$ cat src/rtl/timer_pkg.sv
// Shared types and constants for the countdown timer: controller states and
// the run-mode encoding latched at start.
package timer_pkg;

    typedef enum logic [1:0] {
        IDLE = 2'd0,
        RUN  = 2'd1,
        HOLD = 2'd2
    } timer_state_t;

    localparam logic ONE_SHOT = 1'b0;
    localparam logic PERIODIC = 1'b1;

endpackage

$ cat src/rtl/countdown_timer.sv
// Programmable down-counter driven by an upstream carry pulse. Counts a loaded
// value down to expiry, pulsing done once, in one-shot or auto-reload mode.
module countdown_timer
    import timer_pkg::*;
#(
    parameter int WIDTH = 8
) (
    input  logic             clk,
    input  logic             reset,
    input  logic             tick,
    input  logic [WIDTH-1:0] load_val,
    input  logic             start,
    input  logic             stop,
    input  logic             hold,
    input  logic             auto_reload,
    output logic [WIDTH-1:0] out,
    output logic             busy,
    output logic             done
);

    timer_state_t     r_state_reg, r_state_next;
    logic [WIDTH-1:0] r_count_reg, r_count_next;
    logic [WIDTH-1:0] r_reload_reg, r_reload_next;
    logic             r_mode_reg, r_mode_next;
    logic             r_done_reg, r_done_next;

    logic             w_last_tick;

    assign w_last_tick = (r_count_reg == WIDTH'(1));

    always_ff @(posedge clk) begin
        if (reset) begin
            r_state_reg  <= IDLE;
            r_count_reg  <= '0;
            r_reload_reg <= '0;
            r_mode_reg   <= ONE_SHOT;
            r_done_reg   <= 1'b0;
        end else begin
            r_state_reg  <= r_state_next;
            r_count_reg  <= r_count_next;
            r_reload_reg <= r_reload_next;
            r_mode_reg   <= r_mode_next;
            r_done_reg   <= r_done_next;
        end
    end

    // Priority is stop > start > hold > tick; done defaults low so it can
    // only ever last one cycle per expiry.
    always_comb begin
        r_state_next  = r_state_reg;
        r_count_next  = r_count_reg;
        r_reload_next = r_reload_reg;
        r_mode_next   = r_mode_reg;
        r_done_next   = 1'b0;

        if (stop) begin
            r_state_next = IDLE;
            r_count_next = '0;
        end else if (start) begin
            r_reload_next = load_val;
            r_mode_next   = auto_reload;
            r_count_next  = load_val;
            if (load_val == '0) begin
                // Zero load expires immediately and never reloads.
                r_state_next = IDLE;
                r_done_next  = 1'b1;
            end else begin
                r_state_next = RUN;
            end
        end else begin
            case (r_state_reg)
                RUN: begin
                    if (hold) begin
                        r_state_next = HOLD;
                    end else if (tick) begin
                        if (w_last_tick) begin
                            r_done_next = 1'b1;
                            if (r_mode_reg == PERIODIC) begin
                                r_count_next = r_reload_reg;
                            end else begin
                                r_count_next = '0;
                                r_state_next = IDLE;
                            end
                        end else if (r_count_reg != '0) begin
                            r_count_next = r_count_reg - WIDTH'(1);
                        end
                    end
                end
                HOLD: begin
                    // The release cycle itself does not count a tick.
                    if (!hold) begin
                        r_state_next = RUN;
                    end
                end
                default: begin
                    r_state_next = IDLE;
                end
            endcase
        end
    end

    assign out  = r_count_reg;
    assign busy = (r_state_reg != IDLE);
    assign done = r_done_reg;

endmodule

$ cat config.mk
export PLATFORM = asap7
export DESIGN_NAME = countdown_timer
export DESIGN_NICKNAME = d
export VERILOG_FILES = /design/src/rtl/timer_pkg.sv /design/src/rtl/countdown_timer.sv
export SDC_FILE = /design/constraint.sdc
export NUM_CORES = 1
export LEC_CHECK = 0
export BUFFER_PORTS_ARGS = -buffer_cell BUFx2_ASAP7_75t_R
export CAP_MARGIN = 20
export CORE_MARGIN = 1
export CORE_UTILIZATION = 55
export CORNER = TC
export CTS_CLUSTER_SIZE = 10
export DETAILED_ROUTE_END_ITERATION = 8
export GPL_ROUTABILITY_DRIVEN = 1
export PLACE_DENSITY = 0.76
export REMOVE_ABC_BUFFERS = 1
export SYNTH_ARGS = -nofsm -noshare
export SYNTH_HDL_FRONTEND = slang
export SYNTH_SLANG_ARGS = --single-unit
export TNS_END_PERCENT = 1
$ cat constraint.sdc
# times in ps, capacitances in fF
create_clock -name clk -period 330 [get_ports clk]
set_input_delay 33 -clock clk [delete_from_list [all_inputs] [get_ports clk]]
set_output_delay 33 -clock clk [all_outputs]
set_load 2 [all_outputs]
==> results.sh, run 1 <==
export IMPL_status="complete, no violations"
export IMPL_grt_pass1_vias=1363
export IMPL_dp_hpwl_um=278
export IMPL_multi_input_area_um2=10.2
export IMPL_start_util_pct=58.7
export IMPL_vias=1443
export IMPL_clock_latency_ps=47
export IMPL_tightest_slew_ps=129
export IMPL_htree_levels=1
export IMPL_place_ws_ps=50.9
export IMPL_num_fill_cells=186
export IMPL_drt_m2_wl_um=132
export IMPL_ys_ff_latch=20
export IMPL_core_um2=30.3
export IMPL_wire_per_inst_um=1.72
export IMPL_core_rowCount=20
export IMPL_clock_path_buffers=2
export IMPL_grt_max_degree=17
export IMPL_min_period_over_period_pct=86.0
export IMPL_worst_path_max_fanout=5
export IMPL_synth_area_um2=17.8
export IMPL_nets=188
export IMPL_drive_above_1_share_pct=40.1
export IMPL_path_cells="AND4x1 -> BUFx3 -> AND2x2 -> XNOR2x2 -> OR3x1 -> AO33x2"
export IMPL_antenna_left=0
export IMPL_fin_setup_tns_ps=0
export IMPL_synth_simple_area_share_pct=26.1
export IMPL_hold_violations=0
export IMPL_fmax_mhz=3520
export IMPL_p_per_area_nw_per_um2=8000
export IMPL_cap_violations=0
export IMPL_drv_slew=0
export IMPL_synth_xor_area_share_pct=2.70
export IMPL_finalCriticalPeriod_ps=284
export IMPL_tritoncts="built"
export IMPL_dr_wl_m4_um=42
export IMPL_vdd_drop_max_mv=4.15
export IMPL_root_buffer="BUFx2"
export IMPL_drt_total_wl_um=365
export IMPL_routabilityCongestion=0.485
export IMPL_synth_top_area_share_pct=32.8
export IMPL_cts_clk_slew_worst_paths_ps=35
export IMPL_synth_compound_area_share_pct=28.7
export IMPL_grt_pass1_wl_um=607
export IMPL_critPathSlowestCell="DFFHQNx1"
export IMPL_synth_top_cell_by_area="DFFHQNx1"
export IMPL_routed_via_density=6.81
export IMPL_die_h_um=7.69
export IMPL_synth_cell_types=26
export IMPL_worst_slack_ps=46.2
export IMPL_syn2layout_area_growth_pct=17.0
export IMPL_syn_avg_cell_area_um2=0.122
export IMPL_num_antenna_cells=0
export IMPL_worstSetupPathType="reg2reg"
export IMPL_grt_use_total_pct=7.90
export IMPL_netlist_instances=146
export IMPL_die_w_um=7.69
export IMPL_io_buffers=24
export IMPL_cts_buffers=3
export IMPL_required_ps=377
export IMPL_clock_skew_ps=3.67
export IMPL_regArea_um2=5.83
export IMPL_drt_initial_drc_count=14
export IMPL_ys_seq_area_share_pct=32.8
export IMPL_leakagePower_nw=17.3
export IMPL_synthAdderAreaFrac_pct=0
export IMPL_cts_sinks=20
export IMPL_critical_path_max_stage_delay_ps=75
export IMPL_drc=0
export IMPL_arrival_ps=331
export IMPL_synth_comb_area_leader="compound AO/OA/AOI/OAI gates"
export IMPL_routed_top_layer="M5"
export IMPL_io_pins=25
export IMPL_ys_warn_count=1
export IMPL_cp_end_kind="flip-flop"
export IMPL_rsz0062_at_grt="no"
export IMPL_overflow=0
export IMPL_design_die_area_um2=59.1
export IMPL_slew_headroom_pct=59.8
export IMPL_synthTopCellsByArea="DFFHQNx1 33%, OA211x2 9.2%, NAND2x1 6.9%, INVx1 4.9%, AOI21x1 3.9%"
export IMPL_drtPass1Iterations=3
export IMPL_setup_viol=0
export IMPL_worstSetupStartpointType="flip-flop"
export IMPL_wl_m3_um=177
export IMPL_hold_path_class="in2reg"
[cells in the mapped netlist]
| library cell | number |
|---|---|
| DFFHQNx1 | 20 |
| INVx1 | 20 |
| NAND2x1 | 14 |
| OA211x2 | 14 |
| NOR2x1 | 8 |
| AO21x1 | 7 |
| BUFx2 | 7 |
| AOI21x1 | 6 |
| OA21x2 | 6 |
| AND3x1 | 5 |
| OR3x1 | 5 |
| AND2x2 | 4 |
| AO32x1 | 4 |
| OAI21x1 | 4 |
| AO33x2 | 3 |
| OR4x1 | 3 |
| OR5x1 | 3 |
| AND4x1 | 2 |
| BUFx6f | 2 |
| OR2x2 | 2 |
| XNOR2x2 | 2 |
| AND5x2 | 1 |
| AOI211x1 | 1 |
| INVx2 | 1 |
| NAND3x1 | 1 |
| XOR2x2 | 1 |
[critical path, delay by kind of cell, from the launching register on]
| family | cells | cell delay [ps] |
|---|---|---|
| AO/OA/AOI/OAI | 1 | 39 |
| XOR/XNOR | 1 | 34 |
| buffers and inverters | 1 | 30 |
| flip-flops | 1 | 75 |
| AND/OR/NAND/NOR | 3 | 105 |
[path summary, 6_finish.rpt]
path | to | cells after the start | from | slack, ps
max | out[7] | 6 | out[3] | 46
min | r_state_reg[1] | 2 | hold | 4
max reg2reg | out[7] | 6 | out[3] | 46
min reg2reg | out[5] | 2 | r_reload_reg[5] | 77
[what timing repair did]
item,4_1_cts,5_1_grt
endpoints found under the hold margin,1,0
setup buffers,0,0
gates resized for setup,0,0
hold buffers,2,0
endpoints found under the setup margin,0,0
[layer usage]
metal / vias to the layer above / GRT usage [%]
M1: 569 / -
M2: 740 / 18.3
M3: 113 / 15.3
M4: 21 / 2.47
M5: 0 / 2.53
M6: 0 / 0
M7: - / 0
[layout make-up]
cell class / count / share of cell area, %
clock buffers: 4 / 1.61
inverters: 21 / 4.48
multi-input cells: 96 / 49.1
flip-flops and latches: 20 / 28.0
well taps: 40 / 5.60
repair buffers: 31 / 11.2
[through the flow]
step	hold WS (ps)	util (%)	area, um^2	std cells	total power, mW
floorplan	28.7	-	17.0	137	0.119
global placement	50.4	67.1	20.3	206	0.131
detailed placement	51.4	67.1	20.3	206	0.131
CTS	3.85	68.7	20.8	212	0.167
global route	5.50	68.7	20.8	212	0.171
finish	4.16	68.7	20.8	212	0.167
[logic make-up after synthesis]
logic type | Yosys count
DFF | 20
and+or+nand+nor | 48
AOI/OAI and AO/OA | 45
xor gates and xnor gates | 3
buffers and inverters | 30
[power breakdown]
part / switching, mW / internal [mW] / total, mW
clock network: 0.0227 / 0.0149 / 0.0377
logic: 0.0233 / 0.0251 / 0.0485
registers: 0.00423 / 0.0763 / 0.0805
[cells in the final DEF, fill, tap and decap left out]
cell type  count
OR5x1          3
AO32x1         4
BUFx2         29
AND5x2         1
AO33x2         3
BUFx4f         1
AOI21x1        6
DFFHQNx1      20
XOR2x2         1
AND3x1         5
AND2x2         4
OAI21x1        4
INVx2          1
INVx1         20
OR2x2          2
BUFx3          5
NAND3x1        1
OA211x2       14
AOI211x1       1
XNOR2x2        2
AND4x1         2
OR3x1          5
OR4x1          3
AO21x1         7
NAND2x1       14
OA21x2         6
NOR2x1         8
(Power assumes the default switching activity.)
==> run 2, diff against run 1 <==
Settings changed: ABC_AREA set to 1, PLACE_DENSITY 0.76 to 0.75.
==> results.sh, run 2 <==
export IMPL_hold_path_class="in2reg"
export IMPL_cap_violations=0
export IMPL_antenna_left=0
export IMPL_die_w_um=8.19
export IMPL_ys_ff_latch=20
export IMPL_path_cells="NAND2x2 -> NOR2x2 -> NAND2x2 -> OAI21x1 -> BUFx3 -> NOR2x1 -> NAND2x1 -> AOI21x1"
export IMPL_swShare_pct=37.0
export IMPL_critical_path_max_stage_delay_ps=82
export IMPL_wire_per_inst_um=1.55
export IMPL_syn_avg_cell_area_um2=0.120
export IMPL_ys_warn_count=1
export IMPL_io_pins=25
export IMPL_drt_initial_drc_count=7
export IMPL_rsz0062_at_grt="no"
export IMPL_worstSetupPathType="reg2reg"
export IMPL_layout_common_cells="28 x BUFx2, 25 x INVx1, 22 x NOR2x1"
export IMPL_vdd_drop_max_mv=2.14
export IMPL_async_flop_share_pct=0
export IMPL_multi_input_area_um2=13.5
export IMPL_tightest_slew_ps=76.5
export IMPL_num_antenna_cells=0
export IMPL_clock_latency_ps=48
export IMPL_hold_ws_ps=5.05
export IMPL_slew_headroom_pct=76.1
export IMPL_synth_top_cell_by_area="DFFHQNx1"
export IMPL_routabilityCongestion=0.494
export IMPL_routed_via_density=6.21
export IMPL_drtPass1Iterations=2
export IMPL_num_fill_cells=233
export IMPL_min_period_over_period_pct=87.9
export IMPL_core_um2=36.6
export IMPL_drc=0
export IMPL_overflow=0
export IMPL_start_util_pct=57.7
export IMPL_synth_main_ff_cell="DFFHQNx1"
export IMPL_design_die_area_um2=67.1
export IMPL_vias=1521
export IMPL_htree_levels=1
export IMPL_status="complete, no violations"
export IMPL_arrival_ps=324
export IMPL_synth_area_um2=21.1
export IMPL_clock_skew_ps=3.70
export IMPL_core_rowCount=22
export IMPL_p_comb_share_pct=34.2
export IMPL_regArea_um2=5.83
export IMPL_internal_power_uw=114
export IMPL_hold_violations=0
export IMPL_cp_common_cell="NAND2x2"
export IMPL_postCtsSetupBuffers=0
export IMPL_nets=217
export IMPL_cts_buffers=3
export IMPL_grt_max_degree=15
export IMPL_required_ps=363
export IMPL_finalCriticalPeriod_ps=290
export IMPL_ys_seq_area_share_pct=27.7
export IMPL_worst_path_max_fanout=9
export IMPL_grt_pass1_vias=1549
export IMPL_critPathTopFamily="simple AND/OR/NAND/NOR gates"
export IMPL_drv_slew=0
export IMPL_worstSetupStartpointType="flip-flop"
export IMPL_drive_above_1_share_pct=28.4
export IMPL_fmax_mhz=3450
export IMPL_grt_pass1_wl_um=661
export IMPL_power_frac_clock_pct=21.0
export IMPL_synth_top_area_share_pct=27.7
export IMPL_worstHoldPathCells=3
export IMPL_final_common_cell="BUFx2"
export IMPL_clock_path_buffers=2
export IMPL_grt_use_total_pct=7.61
export IMPL_p_per_area_nw_per_um2=7430
export IMPL_drt_total_wl_um=380
export IMPL_cts_sinks=20
export IMPL_netlist_instances=175
export IMPL_dp_hpwl_um=317
export IMPL_cts_clk_slew_worst_paths_ps=36
export IMPL_switchingPower_uw=66.6
export IMPL_synthTopCellsByCount="25 x INVx1, 22 x NOR2x1, 20 x DFFHQNx1, 20 x NAND2x1, 17 x AOI21x1"
export IMPL_synth_cell_types=28
export IMPL_seqPwrFrac_pct=44.9
export IMPL_path_depth=8
export IMPL_critPathSlowestCell="DFFHQNx1"
export IMPL_root_buffer="BUFx2"
export IMPL_tritoncts="built"
export IMPL_setup_viol=0
export IMPL_leakagePower_nw=18.4
export IMPL_fin_setup_tns_ps=0
export IMPL_syn2layout_area_growth_pct=14.9
export IMPL_yosysMostFrequentCell="INVx1"
export IMPL_ff2ff_path_depth=8
export IMPL_io_buffers=24
export IMPL_cp_end_kind="flip-flop"
export IMPL_worst_path_buf_inv=1
export IMPL_die_h_um=8.19
export IMPL_synthTopCellsByArea="DFFHQNx1 28%, AOI21x1 9.4%, NOR2x1 9.1%, NAND2x1 8.3%, OAI21x1 8.3%"
[run 2: cell types whose count changed after synthesis, moves of 4 or more]
cell / previous run / this run
OAI21x1: 4 / 15
NOR2x2: 0 / 5
AOI21x1: 6 / 17
OA211x2: 14 / 0
BUFx2: 7 / 2
NAND3x1: 1 / 6
NAND2x1: 14 / 20
OR3x1: 5 / 1
AOI221x1: 0 / 5
AO32x1: 4 / 0
INVx1: 20 / 25
NOR2x1: 8 / 22
[run 2: final cells by class]
cell class	count	area share (%)
flip-flops and latches	20	24.1
multi-input cells	122	55.7
clock buffers	4	1.38
inverters	29	5.66
repair buffers	26	7.88
well taps	44	5.29
[run 2: cells by family after synthesis]
family | count (synthesis) | synth area share, %
AND/OR/NAND/NOR | 69 | 33.5
AO/OA/AOI/OAI | 52 | 29.8
buffers and inverters | 33 | 8.30
flip-flops | 20 | 27.7
XOR/XNOR | 1 | 0.761
[run 2: timing repair]
item,in CTS,in global routing
gates resized for setup,0,0
endpoints found under the hold margin,0,1
hold buffers,0,1
[run 2: worst min-delay path, delay by kind of cell]
family                 cells  cell delay (ps)
AOI/OAI and AO/OA          1               11
buffers and inverters      2               28
[run 2: final timing paths]
check                   from         endpoint  slack, ps
max                   out[0]           out[4]         40
min              load_val[2]  r_reload_reg[2]          5
min reg2reg  r_reload_reg[7]  r_reload_reg[7]         59
max reg2reg           out[0]           out[4]         40
[run 2: power by group through the flow]
stage | logic [mW] | registers (mW) | clock network, mW
floorplan | 0.0495 | 0.0834 | 0
global placement | 0.0609 | 0.0839 | 0
detailed placement | 0.0616 | 0.0840 | 0
CTS | 0.0618 | 0.0808 | 0.0383
global route | 0.0650 | 0.0810 | 0.0409
finish | 0.0616 | 0.0808 | 0.0378
[run 2: layer usage]
layer	routed length, um	global-route usage [%]
M2	152	16.8
M3	182	15.3
M4	31	2.33
M5	14	2.84
M6	0	0
M7	0	0
[run 2: per-stage QoR]
stage	setup slack (ps)	util, %	total power, mW	instances	area (um^2)
floorplan	52.0	-	0.133	171	20.7
global placement	51.9	65.2	0.145	240	23.8
detailed placement	45.7	65.2	0.146	240	23.8
CTS	40.3	66.1	0.181	244	24.2
global route	25.6	66.3	0.187	245	24.2
finish	39.9	66.3	0.180	245	24.2
